===== src/rtl/weight_enum_if.sv =====
// Stream and control bundle for the weight enumerator.
interface weight_enum_if #(
    parameter int unsigned DATA_W = 10,
    parameter int unsigned POS_W  = $clog2(DATA_W + 1)
);
    logic              start;
    logic [POS_W-1:0]  k;
    logic              abort;
    logic              out_valid;
    logic              out_ready;
    logic [DATA_W-1:0] out_word;
    logic              out_last;
    logic [DATA_W-1:0] out_idx;
    logic              busy;
    logic              done;
    logic              err;

    // Controller / consumer side
    modport master (
        output start, k, abort, out_ready,
        input  out_valid, out_word, out_last, out_idx, busy, done, err
    );

    // Enumerator side
    modport slave (
        input  start, k, abort, out_ready,
        output out_valid, out_word, out_last, out_idx, busy, done, err
    );
endinterface


===== src/rtl/weight_enum.sv =====
// Streams every DATA_W-bit word of Hamming weight k in ascending order,
// one word per clock, using the next-combination (Gosper) rule.
module weight_enum #(
    parameter int unsigned DATA_W = 10,
    parameter int unsigned POS_W  = $clog2(DATA_W + 1)
) (
    input  logic            clk,
    input  logic            rst,
    weight_enum_if.slave    bus
);

    typedef enum logic [1:0] {
        S_IDLE = 2'd0,
        S_EMIT = 2'd1,
        S_FIN  = 2'd2
    } state_t;

    state_t            state_q, state_d;
    logic              out_valid_q, out_valid_d;
    logic [DATA_W-1:0] out_word_q, out_word_d;
    logic              out_last_q, out_last_d;
    logic [DATA_W-1:0] out_idx_q, out_idx_d;
    logic              busy_q, busy_d;
    logic              done_q, done_d;
    logic              err_q, err_d;
    logic [DATA_W-1:0] last_mask_q, last_mask_d;

    logic [POS_W-1:0]  k_in;
    logic              hs;
    logic [DATA_W-1:0] lsb_c;
    logic [DATA_W:0]   ripple_c;
    logic [DATA_W:0]   tail_c;
    logic [DATA_W-1:0] succ_c;
    int unsigned       tz_c;
    logic              tz_found;

    // Words with the n lowest bits set (n <= DATA_W)
    function automatic logic [DATA_W-1:0] low_ones(input int unsigned n);
        logic [DATA_W:0] t;
        t = ((DATA_W + 1)'(1) << n) - (DATA_W + 1)'(1);
        return t[DATA_W-1:0];
    endfunction

    assign k_in = bus.k;
    assign hs   = out_valid_q & bus.out_ready;

    // Next word of equal weight: add lowest set bit, refill the low ones
    always_comb begin
        tz_c     = 0;
        tz_found = 1'b0;
        for (int unsigned i = 0; i < DATA_W; i++) begin
            if (!tz_found && out_word_q[i]) begin
                tz_c     = i;
                tz_found = 1'b1;
            end
        end
        lsb_c    = out_word_q & (-out_word_q);
        ripple_c = {1'b0, out_word_q} + {1'b0, lsb_c};
        tail_c   = (ripple_c ^ {1'b0, out_word_q}) >> (tz_c + 32'd2);
        succ_c   = ripple_c[DATA_W-1:0] | tail_c[DATA_W-1:0];
    end

    // State and output next-value logic
    always_comb begin
        state_d     = state_q;
        out_valid_d = out_valid_q;
        out_word_d  = out_word_q;
        out_last_d  = out_last_q;
        out_idx_d   = out_idx_q;
        busy_d      = busy_q;
        done_d      = 1'b0;
        err_d       = 1'b0;
        last_mask_d = last_mask_q;

        case (state_q)
            S_IDLE: begin
                // abort is meaningless here, so a same-cycle start always wins
                if (bus.start) begin
                    if (32'(k_in) > DATA_W) begin
                        err_d = 1'b1;
                    end else begin
                        state_d     = S_EMIT;
                        out_valid_d = 1'b1;
                        busy_d      = 1'b1;
                        out_word_d  = low_ones(32'(k_in));
                        out_idx_d   = '0;
                        last_mask_d = ~low_ones(DATA_W - 32'(k_in));
                        out_last_d  = (low_ones(32'(k_in)) == ~low_ones(DATA_W - 32'(k_in)));
                    end
                end
            end
            S_EMIT: begin
                if (bus.abort) begin
                    state_d     = S_IDLE;
                    out_valid_d = 1'b0;
                    out_last_d  = 1'b0;
                    busy_d      = 1'b0;
                    out_word_d  = '0;
                    out_idx_d   = '0;
                end else if (hs) begin
                    if (out_last_q) begin
                        state_d     = S_FIN;
                        out_valid_d = 1'b0;
                        out_last_d  = 1'b0;
                        done_d      = 1'b1;
                    end else begin
                        out_word_d = succ_c;
                        out_idx_d  = out_idx_q + DATA_W'(1);
                        out_last_d = (succ_c == last_mask_q);
                    end
                end
            end
            S_FIN: begin
                state_d = S_IDLE;
                busy_d  = 1'b0;
            end
            default: begin
                state_d     = S_IDLE;
                out_valid_d = 1'b0;
                out_last_d  = 1'b0;
                busy_d      = 1'b0;
            end
        endcase
    end

    // Registers with asynchronous reset
    always_ff @(posedge clk or posedge rst) begin
        if (rst) begin
            state_q     <= S_IDLE;
            out_valid_q <= 1'b0;
            out_word_q  <= '0;
            out_last_q  <= 1'b0;
            out_idx_q   <= '0;
            busy_q      <= 1'b0;
            done_q      <= 1'b0;
            err_q       <= 1'b0;
            last_mask_q <= '0;
        end else begin
            state_q     <= state_d;
            out_valid_q <= out_valid_d;
            out_word_q  <= out_word_d;
            out_last_q  <= out_last_d;
            out_idx_q   <= out_idx_d;
            busy_q      <= busy_d;
            done_q      <= done_d;
            err_q       <= err_d;
            last_mask_q <= last_mask_d;
        end
    end

    assign bus.out_valid = out_valid_q;
    assign bus.out_word  = out_word_q;
    assign bus.out_last  = out_last_q;
    assign bus.out_idx   = out_idx_q;
    assign bus.busy      = busy_q;
    assign bus.done      = done_q;
    assign bus.err       = err_q;

endmodule


===== src/flat_wrapper.sv =====
// flat-port wrapper written by rule: the top's interface ports become plain ports
module weight_enum_flat 
#(
    parameter int unsigned DATA_W = 10,
    parameter int unsigned POS_W  = $clog2(DATA_W + 1)
)
  (clk, rst, bus_start, bus_k, bus_abort, bus_out_ready, bus_out_valid, bus_out_word, bus_out_last, bus_out_idx, bus_busy, bus_done, bus_err);
  weight_enum_if #(.DATA_W(DATA_W), .POS_W(POS_W)) bus_i ();
  input  logic clk;
  input  logic rst;
  input wire logic [$bits(bus_i.start)-1:0] bus_start;
  input wire logic [$bits(bus_i.k)-1:0] bus_k;
  input wire logic [$bits(bus_i.abort)-1:0] bus_abort;
  input wire logic [$bits(bus_i.out_ready)-1:0] bus_out_ready;
  output wire logic [$bits(bus_i.out_valid)-1:0] bus_out_valid;
  output wire logic [$bits(bus_i.out_word)-1:0] bus_out_word;
  output wire logic [$bits(bus_i.out_last)-1:0] bus_out_last;
  output wire logic [$bits(bus_i.out_idx)-1:0] bus_out_idx;
  output wire logic [$bits(bus_i.busy)-1:0] bus_busy;
  output wire logic [$bits(bus_i.done)-1:0] bus_done;
  output wire logic [$bits(bus_i.err)-1:0] bus_err;
  assign bus_i.start = bus_start;
  assign bus_i.k = bus_k;
  assign bus_i.abort = bus_abort;
  assign bus_i.out_ready = bus_out_ready;
  assign bus_out_valid = bus_i.out_valid;
  assign bus_out_word = bus_i.out_word;
  assign bus_out_last = bus_i.out_last;
  assign bus_out_idx = bus_i.out_idx;
  assign bus_busy = bus_i.busy;
  assign bus_done = bus_i.done;
  assign bus_err = bus_i.err;
  weight_enum #(.DATA_W(DATA_W), .POS_W(POS_W)) u_core (.clk(clk), .rst(rst), .bus(bus_i));
endmodule

===== config.mk =====
export PLATFORM = ihp-sg13g2
export DESIGN_NAME = weight_enum_flat
export DESIGN_NICKNAME = d
export VERILOG_FILES = /design/src/rtl/weight_enum_if.sv /design/src/rtl/weight_enum.sv /design/src/flat_wrapper.sv
export SDC_FILE = /design/constraint.sdc
export NUM_CORES = 1
export LEC_CHECK = 0
export BUFFER_PORTS_ARGS = -buffer_cell sg13g2_buf_2
export CAP_MARGIN = 20
export CORE_ASPECT_RATIO = 0.8
export CORE_MARGIN = 20
export CORE_UTILIZATION = 45
export DETAILED_ROUTE_END_ITERATION = 16
export PLACE_DENSITY = 0.67
export SLEW_MARGIN = 30
export SYNTH_ARGS = -nofsm -noshare
export SYNTH_HDL_FRONTEND = slang
export SYNTH_SLANG_ARGS = --single-unit

===== constraint.sdc =====
create_clock -name clk -period 1.6 [get_ports clk]
set_input_delay 0.08 -clock clk [delete_from_list [all_inputs] [get_ports clk]]
set_output_delay 0.08 -clock clk [all_outputs]
set_load 0.005 [all_outputs]

## Yosys cells after proc, flatten, opt, wreduce, memory -nomap -nowiden

Index checks and enable logic that the tools add are counted.

- Memory bits (read-only): 0
- Bits in registers: 37
- Bits in writable memories: 0
- Memories kept: 0
- Latch bits: 0
- Bits of input ports: 9

- Shift-type cells: 3
- Reductions and logical operators: 26
- Add/sub/neg operators: 7
- $lt $le $gt $ge: 1
- Multipliers: 0
- Mux-type cells: 57
- Equality and inequality tests: 10
- Div/mod/pow operators: 0
- Bitwise gates (word level): 7

Operators with widths:

| kind | count |
|---|---|
| $mux 10 | 10 |
| $pmux 10 s2 | 2 |
| $shl 1x32->10 const A | 1 |
| $shr 11x32->10 | 1 |
| $mux 1 | 28 |
| $eq 10x10->1 | 2 |
| $sub 10x2->10 const B | 2 |
| $mux 2 | 7 |
| $mux 3 | 4 |
| $add 10x10->11 | 1 |
| $xor 11x10->11 | 1 |
| $add 10x1->10 const B | 1 |
| $and 10x10->10 | 1 |
| $neg 10->10 | 1 |
| $not 10->10 | 1 |
| $or 10x10->10 | 1 |
| $reduce_and 5->1 | 2 |
| $shl 1x4->10 const A | 1 |
| $logic_and 1x1->1 | 9 |
| $logic_not 1->1 | 9 |
| $mux 4 | 2 |
| $reduce_and 4->1 | 2 |
| $ne 2x2->1 const B | 3 |
| $ne 3x2->1 const B | 2 |
| 14 further kinds | 17 |

## Longest topological paths before layout

Gate-level depths: netlist of run 1.

- Depth after elaboration: 36
- Gate-level depth with buffers: 12

## Least setup slack after synthesis of run 1

OpenSTA, ideal clock, no wires.

- Kind: reg-to-reg
- Start point: register u_core.out_word_q[3], in the netlist u_core.bus.out_word[3]
- End point: register u_core.out_last_q, in the netlist u_core.bus.out_last
- Cell stages (with the launch flop): 11
- Buffers on the path: 1
- Required time: 1.471 ns
- Arrival time: 1.548 ns
- Setup slack: -0.077 ns
- Period minus slack after synthesis: 1.677 ns
- Cells stage by stage: dfrbpq_1 -> buf_8 -> and2_2 -> nand4_1 -> a21o_1 -> a21oi_1 -> a21o_1 -> mux2_1 -> a221oi_1 -> nand4_1 -> o21ai_1

- Word-level cells in the longest chain between the ends: 28
- Elaborated cells between the ends (all ways): 38

Ends and longest elaborated chain:

| what | line | RTL |
|---|---|---|
| start, declared | weight_enum.sv:20 | `logic [DATA_W-1:0] out_word_q, out_word_d;` |
| start signal, assigned | weight_enum.sv:141 | `out_word_q <= out_word_d;` |
| $logic_and 1x1->1 | weight_enum.sv:52 | `if (!tz_found && out_word_q[i]) begin` |
| $mux 1 | weight_enum.sv:52 |  |
| $logic_not 1->1 | weight_enum.sv:52 |  |
| $logic_and 1x1->1 | weight_enum.sv:52 |  |
| $mux 1 | weight_enum.sv:52 |  |
| $logic_not 1->1 | weight_enum.sv:52 |  |
| $logic_and 1x1->1 | weight_enum.sv:52 |  |
| $mux 1 | weight_enum.sv:52 |  |
| [... 12 more ...] | n/a |  |
| $add 4x2->5 | weight_enum.sv:59 | `tail_c = (ripple_c ^ {1'b0, out_word_q}) >> (tz_c + 32'd2);` |
| $shr 11x32->10 | weight_enum.sv:59 |  |
| $or 10x10->10 * | weight_enum.sv:60 | `succ_c = ripple_c[DATA_W-1:0] \| tail_c[DATA_W-1:0];` |
| $eq 10x10->1 * | weight_enum.sv:109 | `out_last_d = (succ_c == last_mask_q);` |
| $mux 1 * | weight_enum.sv:101 | `if (out_last_q) begin` |
| $mux 1 * | weight_enum.sv:100 | `end else if (hs) begin` |
| $mux 1 * | weight_enum.sv:93 | `if (bus.abort) begin` |
| $pmux 1 s3 * | weight_enum.sv:75 | `case (state_q)` |
| end signal, assigned | weight_enum.sv:142 | `out_last_q <= out_last_d;` |
| end, declared | weight_enum.sv:21 | `logic out_last_q, out_last_d;` |

Mark *: on every way between the ends. The rest lies on a longest branch, timed or not. The select of a mux whose other input is x is not followed.
A chain may end at the register's enable or synchronous reset.

## Worst setup path after layout of run 1

- Start point: register u_core.out_word_q[0], in the netlist u_core.bus.out_word[0]
- End point: register u_core.out_word_q[0], in the netlist u_core.bus.out_word[0]

- Word-level cells in the longest chain between the ends: 35
- Elaborated cells between the ends (all ways): 47

Ends and longest elaborated chain:

| what | line |
|---|---|
| $mux 1 | weight_enum.sv:52 |
| $logic_not 1->1 | weight_enum.sv:52 |
| $logic_and 1x1->1 | weight_enum.sv:52 |
| $mux 1 | weight_enum.sv:52 |
| $logic_not 1->1 | weight_enum.sv:52 |
| $logic_and 1x1->1 | weight_enum.sv:52 |
| $mux 1 | weight_enum.sv:52 |
| $logic_not 1->1 | weight_enum.sv:52 |
| [... 19 more ...] | n/a |
| $mux 4 | weight_enum.sv:52 |
| $add 4x2->5 | weight_enum.sv:59 |
| $shr 11x32->10 | weight_enum.sv:59 |
| $or 10x10->10 * | weight_enum.sv:60 |
| $mux 10 * | weight_enum.sv:101 |
| $mux 10 * | weight_enum.sv:100 |
| $mux 10 * | weight_enum.sv:93 |
| $pmux 10 s2 * | weight_enum.sv:75 |

Marks and branches as above.

==> results of run 1 <==
[report_power, final]
part / switching, mW / internal [mW] / total [mW]
Sequential: 0.118 / 1.46 / 1.58
Clock: 0.233 / 0.240 / 0.473
Combinational: 1.07 / 0.930 / 2.00
Total: 1.42 / 2.63 / 4.05
[placed cells by master, fill, tap and decap left out, types with 3 or more instances in the layout]
| cell | netlist | final |
|---|---|---|
| nand2_1 | 31 | 28 |
| o21ai_1 | 47 | 47 |
| a21oi_1 | 36 | 30 |
| buf_1 | 13 | 125 |
| and2_1 | 12 | 11 |
| nand2_2 | 0 | 3 |
| xnor2_1 | 9 | 9 |
| a221oi_1 | 16 | 16 |
| buf_8 | 4 | 6 |
| nor3_2 | 1 | 6 |
| nor3_1 | 10 | 5 |
| a21o_1 | 11 | 11 |
| or3_1 | 6 | 6 |
| nand4_1 | 8 | 8 |
| buf_4 | 3 | 10 |
| nand2b_1 | 11 | 10 |
| a22oi_1 | 14 | 14 |
| dfrbpq_1 | 37 | 31 |
| buf_2 | 4 | 50 |
| dfrbpq_2 | 0 | 6 |
| mux2_1 | 5 | 5 |
| nor2b_1 | 5 | 4 |
| and3_1 | 4 | 4 |
| nor2_1 | 45 | 44 |
| a21oi_2 | 1 | 7 |
| nand3_1 | 18 | 18 |
| inv_1 | 20 | 22 |
| or2_1 | 10 | 9 |
[per-layer routing]
| layer | wire, µm | vias up | GRT usage |
|---|---|---|---|
| Metal5 | 0 | - | 0 |
| Metal3 | 6560 | 105 | 0.144 |
| Metal4 | 536 | 0 | 0.00108 |
| Metal1 | - | 1740 | - |
| Metal2 | 6390 | 1571 | 0.190 |
[metrics by stage]
stage / cells / hold WS [ps]
after global placement: 515 / 293
after global routing: 558 / 72.8
final: 558 / 71.9
after CTS: 548 / 55.8
after detailed placement: 515 / 291
after floorplan: 388 / 206
[cell families (layout without fill, tap and decap cells)]
logic type	Yosys count	in the layout	share of synthesized area
multiplexers	5	5	0.0175
buffers and inverters	44	214	0.0728
XOR/XNOR	9	9	0.0252
AND/OR/NAND/NOR	168	168	0.286
AO/OA/AOI/OAI	125	125	0.249
flip-flops	37	37	0.350
[worst max path at each step]
stage / from / endpoint / slack (ps) / depth (start not counted)
2_1_floorplan: u_core.bus.out_word[5]$_DFFE_PP0P_ / u_core.bus.out_last$_DFFE_PP0P_ / 2 / 11
3_3_place_gp: u_core.bus.out_word[1]$_DFFE_PP0P_ / u_core.bus.out_last$_DFFE_PP0P_ / -210 / 12
3_5_place_dp: u_core.bus.out_word[1]$_DFFE_PP0P_ / u_core.bus.out_last$_DFFE_PP0P_ / -290 / 12
4_1_cts: u_core.bus.out_word[1]$_DFFE_PP0P_ / u_core.bus.out_last$_DFFE_PP0P_ / -150 / 13
5_1_grt: u_core.bus.out_word[0]$_DFFE_PP0P_ / u_core.bus.out_last$_DFFE_PP0P_ / -350 / 11
6_report: u_core.bus.out_word[0]$_DFFE_PP0P_ / u_core.bus.out_word[0]$_DFFE_PP0P_ / -230 / 13
[critical path: cells and delay by family (launching register included)]
family	cells	cell delay (ps)
simple gates	5	580
flops	1	200
mux	1	130
compound gates	3	420
buf+inv	4	380
[state kept, by name (all words and copies together) (netlist names)]
signal                cells
u_core.bus.out_idx       10
u_core.bus.out_word      10
u_core.last_mask_q       10
u_core.state_q            2
u_core.bus.busy           1
u_core.bus.done           1
u_core.bus.err            1
u_core.bus.out_last       1
u_core.bus.out_valid      1
[what timing repair did]
item,CTS,global route
cloned,0,0
setup endpoints to repair,8,11
hold endpoints to repair,0,0
setup buffers,19,11
pin swaps,37,36
gates resized for setup,21,16
[cell type report]
type | instances | area (µm²) | area share
multi-input cells | 307 | 3090 | 0.462
inverters | 20 | 114 | 0.0171
repair buffers | 178 | 1490 | 0.222
clock inverters | 3 | 16.3 | 0.00244
flip-flops and latches | 37 | 1820 | 0.273
clock buffers | 13 | 160 | 0.0239
==> impl_metrics.tcl, run 1 <==
set metrics [dict create \
    yosysMostFrequentCell "o21ai_1" \
    rsz0062_at_grt "yes" \
    wl_per_cell_um 24.2 \
    setup_ws_ps -230 \
    total_power_mw 4.05 \
    hold_viol 0 \
    synthTopCellsByArea "dfrbpq_1 35%, o21ai_1 8.2%, a21oi_1 6.3%, nor2_1 6.3%, a221oi_1 4.5%" \
    rows 24 \
    start_kind "flip-flop" \
    synth-seq-cells 37 \
    design_area_mm2 0.00669 \
    clkSinkCount 37 \
    slew_headroom 0.860 \
    timing.final.crit_share 1.14 \
    dr.pass1.iters 4 \
    setup_violations 6 \
    drive_gt1_frac 0.174 \
    grt_pass1_wl_mm 20.7 \
    finClkSkew_ps 12.9 \
    final_util 0.617 \
    core-area_mm2 0.0108 \
    pin_count 34 \
    clockBufferDepth 2 \
    crit_path_max_fanout 5 \
    endpoint_kind "flip-flop" \
    dp_slack_ps -288 \
    n_fill_cell 602 \
    cap_violations 0 \
    ir_drop_uv 9560 \
    violations "setup timing" \
    ys_top_cells_by_count "47 x o21ai_1, 45 x nor2_1, 37 x dfrbpq_1, 36 x a21oi_1, 31 x nand2_1" \
    status "finished, violations left" \
    grt_pass1_vias 3317 \
    die_x_um 160 \
    p_leak_nw 296 \
    dieArea_mm2 0.0218 \
    grt_usage 0.0823 \
    ys.flop_type "dfrbpq_1" \
    routed_wirelength_mm 13.5 \
    gp_congestion 0.511 \
    gr-total-overflow 0 \
    netlist_instances 388 \
    whs_path_depth 3 \
    hold_path.class "in2reg" \
    synth_top_area_frac 0.350 \
    place_area_mm2 0.00614 \
    finalMaxSlewViolations 0 \
    r2r_end "u_core.bus.out_word[0]$_DFFE_PP0P_" \
    max_clock_freq_mhz 547 \
    drt_iter0_drc 272 \
    required_ps 1700 \
    htreeDepth 3 \
    io_buffer_count 33 \
    crit_chain "buf_8, buf_1, nand2b_2, nand4_1, buf_2, a21oi_2, nand3_1, a221oi_1, or3_1, buf_1, nand2_2, o21ai_1, mux2_1" \
    antenna_found_initial 0 \
    clk_pin_slew_ps 40 \
    avgSynthCellArea_um2 13.4 \
    antenna_cells 0 \
    antenna_left 0 \
    routed-via-count 3416 \
    grt_start_max_net_pins 9 \
    synth_fp_nets 397 \
    initial_core_util 0.478 \
    area_growth_pct 29.1 \
    fanout_violations 0 \
    ys_warn_count 1 \
    cts_hold_buf 0 \
    regToRegStartpoint "u_core.bus.out_word[0]$_DFFE_PP0P_" \
    n_tap_cell 0 \
    ctsRootBufferMaster "buf_4" \
    worstMarginPinSlew_ps 352 \
    path_class "reg2reg" \
    max_stage_delay_ps 200 \
    die_y_um 136 \
    nets 562 \
    synth_sequential_area_ratio 0.350 \
    worstHoldEndpoint "u_core.bus.err$_DFF_PP0_" \
    period_minus_slack_ps 1830 \
    reg2reg_slack_ps -230 \
    vias_per_cell 6.12 \
    crit_slowest_cell "dfrbpq_2" \
    cts_inserted_buffers 9 \
    power.density_mw_per_mm2 605 \
    synth_area_mm2 0.00518 \
    clk_latency_ps 230 \
    place.detailed.hpwl_mm 10.5 \
    fin_tns_setup_ps -704 \
    cts_tree "built" \
    synth.distinct_cells 32 \
    cp.arrival_ps 1930 \
    yosys.area.top_type "dfrbpq_1" \
    drcViolationCount 0 \
    crit_top_cell "buf_1" \
    reg2reg_depth 13 \
    worstHoldStart "bus_k[3]" \
]
Power figures use the tool's default switching activity.
==> inputs of run 2 (changes only) <==
BUFFER_PORTS_ARGS = unset   (was -buffer_cell sg13g2_buf_2)
DONT_BUFFER_PORTS = 1   (was unset)
GPL_ROUTABILITY_DRIVEN = 0   (was unset)
PLACE_DENSITY = unset   (was 0.67)
==> impl_metrics.tcl, run 2 (synthesized netlist as in run 1, its figures left out) <==
set metrics [dict create \
    period_minus_slack_ps 1810 \
    power_frac_seq 0.411 \
    path_class "reg2reg" \
    worstMarginPinSlew_ps 536 \
    p_leak_nw 301 \
    wl_per_cell_um 25.6 \
    fanout_violations 0 \
    grt_start_max_net_pins 13 \
    n_tap_cell 0 \
    nets 534 \
    reg2reg_slack_ps -210 \
    setup_violations 7 \
    max_clock_freq_mhz 552 \
    io_buffer_count 0 \
    routed-via-count 3352 \
    ir_drop_uv 6150 \
    grt_pass1_wl_mm 20.6 \
    combPwrFrac 0.468 \
    cts_inserted_buffers 9 \
    cap_violations 0 \
    design_area_mm2 0.00640 \
    place.detailed.hpwl_mm 10.6 \
    dp_slack_ps -210 \
    hold_path.class "in2reg" \
    endpoint_kind "flip-flop" \
    worstHoldStart "bus_k[3]" \
    dieArea_mm2 0.0218 \
    rows 24 \
    switching_share 0.351 \
    initial_core_util 0.478 \
    layout.cells.non_filler 530 \
    dpl.cell_count 491 \
    power.density_mw_per_mm2 603 \
    htreeDepth 3 \
    routed_wirelength_mm 13.6 \
    antenna_cells 0 \
    whs_path_depth 2 \
    clockBufferDepth 2 \
    worstHoldEndpoint "u_core.last_mask_q[2]$_DFFE_PP0P_" \
    rsz0062_at_grt "yes" \
    status "finished, violations left" \
    clk_latency_ps 230 \
    core-area_mm2 0.0108 \
    start_kind "flip-flop" \
    clk_pin_slew_ps 50 \
    area_growth_pct 23.4 \
    reg2reg_depth 11 \
    layout_common_cells "128 x buf_1, 47 x o21ai_1, 44 x nor2_1, 31 x dfrbpq_1, 30 x a21oi_1" \
    hold_viol 0 \
    antenna_found_initial 0 \
    place_area_mm2 0.00590 \
    clkPwrFrac 0.121 \
    r2r_end "u_core.bus.out_word[0]$_DFFE_PP0P_" \
    regToRegStartpoint "u_core.bus.out_word[0]$_DFFE_PP0P_" \
    setup_ws_ps -211 \
    drt_iter0_drc 203 \
    violations "setup timing" \
    required_ps 1700 \
    power.switching_mw 1.35 \
    die_y_um 136 \
    internal_power_mw 2.50 \
    drcViolationCount 0 \
    pin_count 34 \
    vias_per_cell 6.32 \
    finClkSkew_ps 8.89 \
    die_x_um 160 \
    clkSinkCount 37 \
    grt_usage 0.0823 \
    ctsRootBufferMaster "buf_4" \
    layout.cells.most_common "buf_1" \
    grt_pass1_vias 3288 \
    drive_gt1_frac 0.102 \
    slew_headroom 0.786 \
    final_util 0.590 \
    finalMaxSlewViolations 0 \
    timing.final.crit_share 1.13 \
    crit_path_max_fanout 6 \
    dr.pass1.iters 4 \
    cts_tree "built" \
    gr-total-overflow 0 \
    antenna_left 0 \
    cp.arrival_ps 1920 \
    total_power_mw 3.86 \
]
-- run 2: cell types whose count changed in the layout (fill, tap and decap cells not counted), sizes merged --
cell	previous run	this run
dlygate4sd3	0	4
buf	191	159
-- run 2: how the worst max path moves through the flow --
stage                                             from                            endpoint  depth (start not counted)
floorplan           u_core.bus.out_word[5]$_DFFE_PP0P_     u_core.bus.out_last$_DFFE_PP0P_                         11
global placement    u_core.bus.out_word[0]$_DFFE_PP0P_     u_core.bus.out_last$_DFFE_PP0P_                         10
detailed placement  u_core.bus.out_word[1]$_DFFE_PP0P_     u_core.bus.out_last$_DFFE_PP0P_                         10
CTS                 u_core.bus.out_word[2]$_DFFE_PP0P_  u_core.bus.out_word[0]$_DFFE_PP0P_                         13
global route        u_core.bus.out_word[1]$_DFFE_PP0P_     u_core.bus.out_last$_DFFE_PP0P_                         13
finish              u_core.bus.out_word[0]$_DFFE_PP0P_  u_core.bus.out_word[0]$_DFFE_PP0P_                         11
-- run 2: critical path: stages, from the launching register on --
cell	delay, ps
dfrbpq_2	210
or3_1	220
buf_1	100
nor3_1	130
or2_1	150
nand3_1	110
a221oi_1	240
or3_1	160
buf_1	80
nand2_2	50
o21ai_1	110
mux2_1	120
-- run 2: area by class of cell --
type / instances / area (µm²)
clock buffer: 13 / 160
clock inverter: 3 / 16.3
fill: 645 / 4450
inverter: 20 / 109
multi-input combinational: 307 / 3060
sequential: 37 / 1820
timing repair buffer: 150 / 1230
-- run 2: power by group through the flow --
stage	sequential, mW	clock (mW)	combinational [mW]
finish	1.58	0.468	1.80
global placement	1.59	0	1.63
floorplan	1.54	0	1.07
detailed placement	1.59	0	1.64
CTS	1.58	0.477	1.69
global route	1.60	0.519	1.97
-- run 2: what timing repair did --
| action | in CTS | in global routing |
|---|---|---|
| hold buffers | 4 | 0 |
| resized for setup | 15 | 11 |
| pin swaps | 19 | 23 |
| gates cloned | 0 | 0 |
| hold endpoints to repair | 5 | 0 |
| setup buffers | 5 | 16 |
| endpoints found under the setup margin | 8 | 10 |
-- run 2: per-layer routing --
metal   wire, µm  share of wire  up-vias  GRT usage
Metal5         0              0        -          0
Metal3      6870           0.51      111      0.151
Metal4       555          0.041        0          0
Metal2      6130           0.45     1552      0.182
Metal1         -              -     1689          -
-- run 2: per-stage QoR --
step / TNS (ps) / hold slack, ps
floorplan: 0 / 206
global placement: -586 / 190
detailed placement: -830 / 195
CTS: -541 / 22.9
global route: -1800 / 12.8
finish: -881 / 32.6
==> inputs of run 3 (changes only) <==
CORE_MARGIN = unset   (was 20)
==> impl_metrics.tcl, run 3 (synthesized netlist as in run 1, its figures left out) <==
set metrics [dict create \
    antenna_cells 0 \
    crit_chain "or3_1, or2_1, buf_1, a21o_1, a21oi_2, buf_1, a21o_1, mux2_1, a221oi_1, nand4_1, o21ai_1" \
    grt_pass1_wl_mm 20.2 \
    wl_metal4_um 470 \
    crit_path_max_fanout 6 \
    dieArea_mm2 0.0203 \
    design_area_mm2 0.00634 \
    area_growth_pct 22.3 \
    die_x_um 155 \
    start_kind "flip-flop" \
    pin_count 34 \
    routed_wirelength_mm 13.1 \
    status "finished, violations left" \
    drt_iter0_drc 187 \
    crit_slowest_cell "or3_1" \
    clk_latency_ps 230 \
    period_minus_slack_ps 1780 \
    route.metal3.wl_mm 6.52 \
    nets 534 \
    max_clock_freq_mhz 561 \
    gr-total-overflow 0 \
    cts_inserted_buffers 9 \
    io_buffer_count 0 \
    setup_violations 7 \
    n_fill_cell 649 \
    place_area_mm2 0.00582 \
    startpoint "u_core.bus.out_word[4]$_DFFE_PP0P_" \
    cp.arrival_ps 1880 \
    hold_path.class "in2reg" \
    die_y_um 131 \
    grt_usage 0.0854 \
    htreeDepth 3 \
    grt_start_max_net_pins 13 \
    ir_drop_uv 9880 \
    hold_viol 0 \
    required_ps 1700 \
    slew_headroom 0.890 \
    cts_tree "built" \
    clockBufferDepth 2 \
    place.detailed.hpwl_mm 10.4 \
    max_stage_delay_ps 220 \
    final_util 0.561 \
    violations "setup timing" \
    setup_ws_ps -182 \
    cp_top_family "simple AND/OR/NAND/NOR gates" \
    rows 25 \
    clk_pin_slew_ps 50 \
    initial_core_util 0.459 \
    wl_per_cell_um 24.9 \
    routed.top_layer "Metal4" \
    antenna_found_initial 0 \
    fin_tns_setup_ps -736 \
    endpoint_kind "flip-flop" \
    timing.hold.ws_ps 13.8 \
    finalMaxSlewViolations 0 \
    core-area_mm2 0.0113 \
    dp_slack_ps -178 \
    layout_common_cells "128 x buf_1, 47 x o21ai_1, 45 x nor2_1, 32 x dfrbpq_1, 31 x a21oi_1" \
    n_tap_cell 0 \
    regToRegStartpoint "u_core.bus.out_word[4]$_DFFE_PP0P_" \
    drive_gt1_frac 0.0894 \
    rsz0062_at_grt "yes" \
    grt_pass1_vias 3330 \
    antenna_left 0 \
    cp_num_buf_inv 2 \
    dr.pass1.iters 4 \
    fanout_violations 0 \
    path_class "reg2reg" \
    p_leak_nw 339 \
    layout.cells.non_filler 526 \
    finClkSkew_ps 8.73 \
    layout.cells.most_common "buf_1" \
    dpl.cell_count 485 \
    wl_metal2_mm 6.10 \
    cap_violations 0 \
    worstMarginPinSlew_ps 276 \
    routed-via-count 3317 \
    vias_per_cell 6.31 \
    ctsRootBufferMaster "buf_4" \
    timing.final.crit_share 1.11 \
    worstHoldStart "bus_k[2]" \
    drcViolationCount 0 \
    total_power_mw 3.79 \
    power.density_mw_per_mm2 598 \
    clkSinkCount 37 \
]
-- run 3: worst paths after layout --
path,cells after the start,slack [ps],to
worst max-delay path,11,-180,u_core.bus.out_last$_DFFE_PP0P_
worst min-delay path,2,10,u_core.last_mask_q[5]$_DFFE_PP0P_
worst max register to register,11,-180,u_core.bus.out_last$_DFFE_PP0P_
worst min register to register,2,310,u_core.last_mask_q[4]$_DFFE_PP0P_
max in group asynchronous,3,1030,u_core.bus.out_word[1]$_DFFE_PP0P_
min in group asynchronous,1,90,u_core.bus.out_idx[7]$_DFFE_PP0P_
-- run 3: power by group --
part | internal [mW] | switching, mW
sequential | 1.46 | 0.120
combinational | 0.800 | 0.982
clock | 0.212 | 0.215
-- run 3: area by class of cell --
type	count	area, µm²	share of cell area
Inverter	20	109	0.0172
Timing Repair Buffer	150	1210	0.191
Clock inverter	3	16.3	0.00258
Clock buffer	9	131	0.0206
Sequential cell	37	1820	0.287
Multi-Input combinational cell	307	3050	0.481
-- run 3: timing repair --
item / CTS / global route
setup buffers: 9 / 16
resized for setup: 6 / 17
hold buffers: 3 / 2
setup endpoints to repair: 7 / 10
pin swaps: 15 / 19
hold endpoints to repair: 3 / 1
-- run 3: metal layers --
| metal | global-route usage | up-vias |
|---|---|---|
| Metal2 | 0.187 | 1538 |
| Metal5 | 0 | - |
| Metal1 | - | 1687 |
| Metal4 | 0 | 0 |
| Metal3 | 0.157 | 92 |
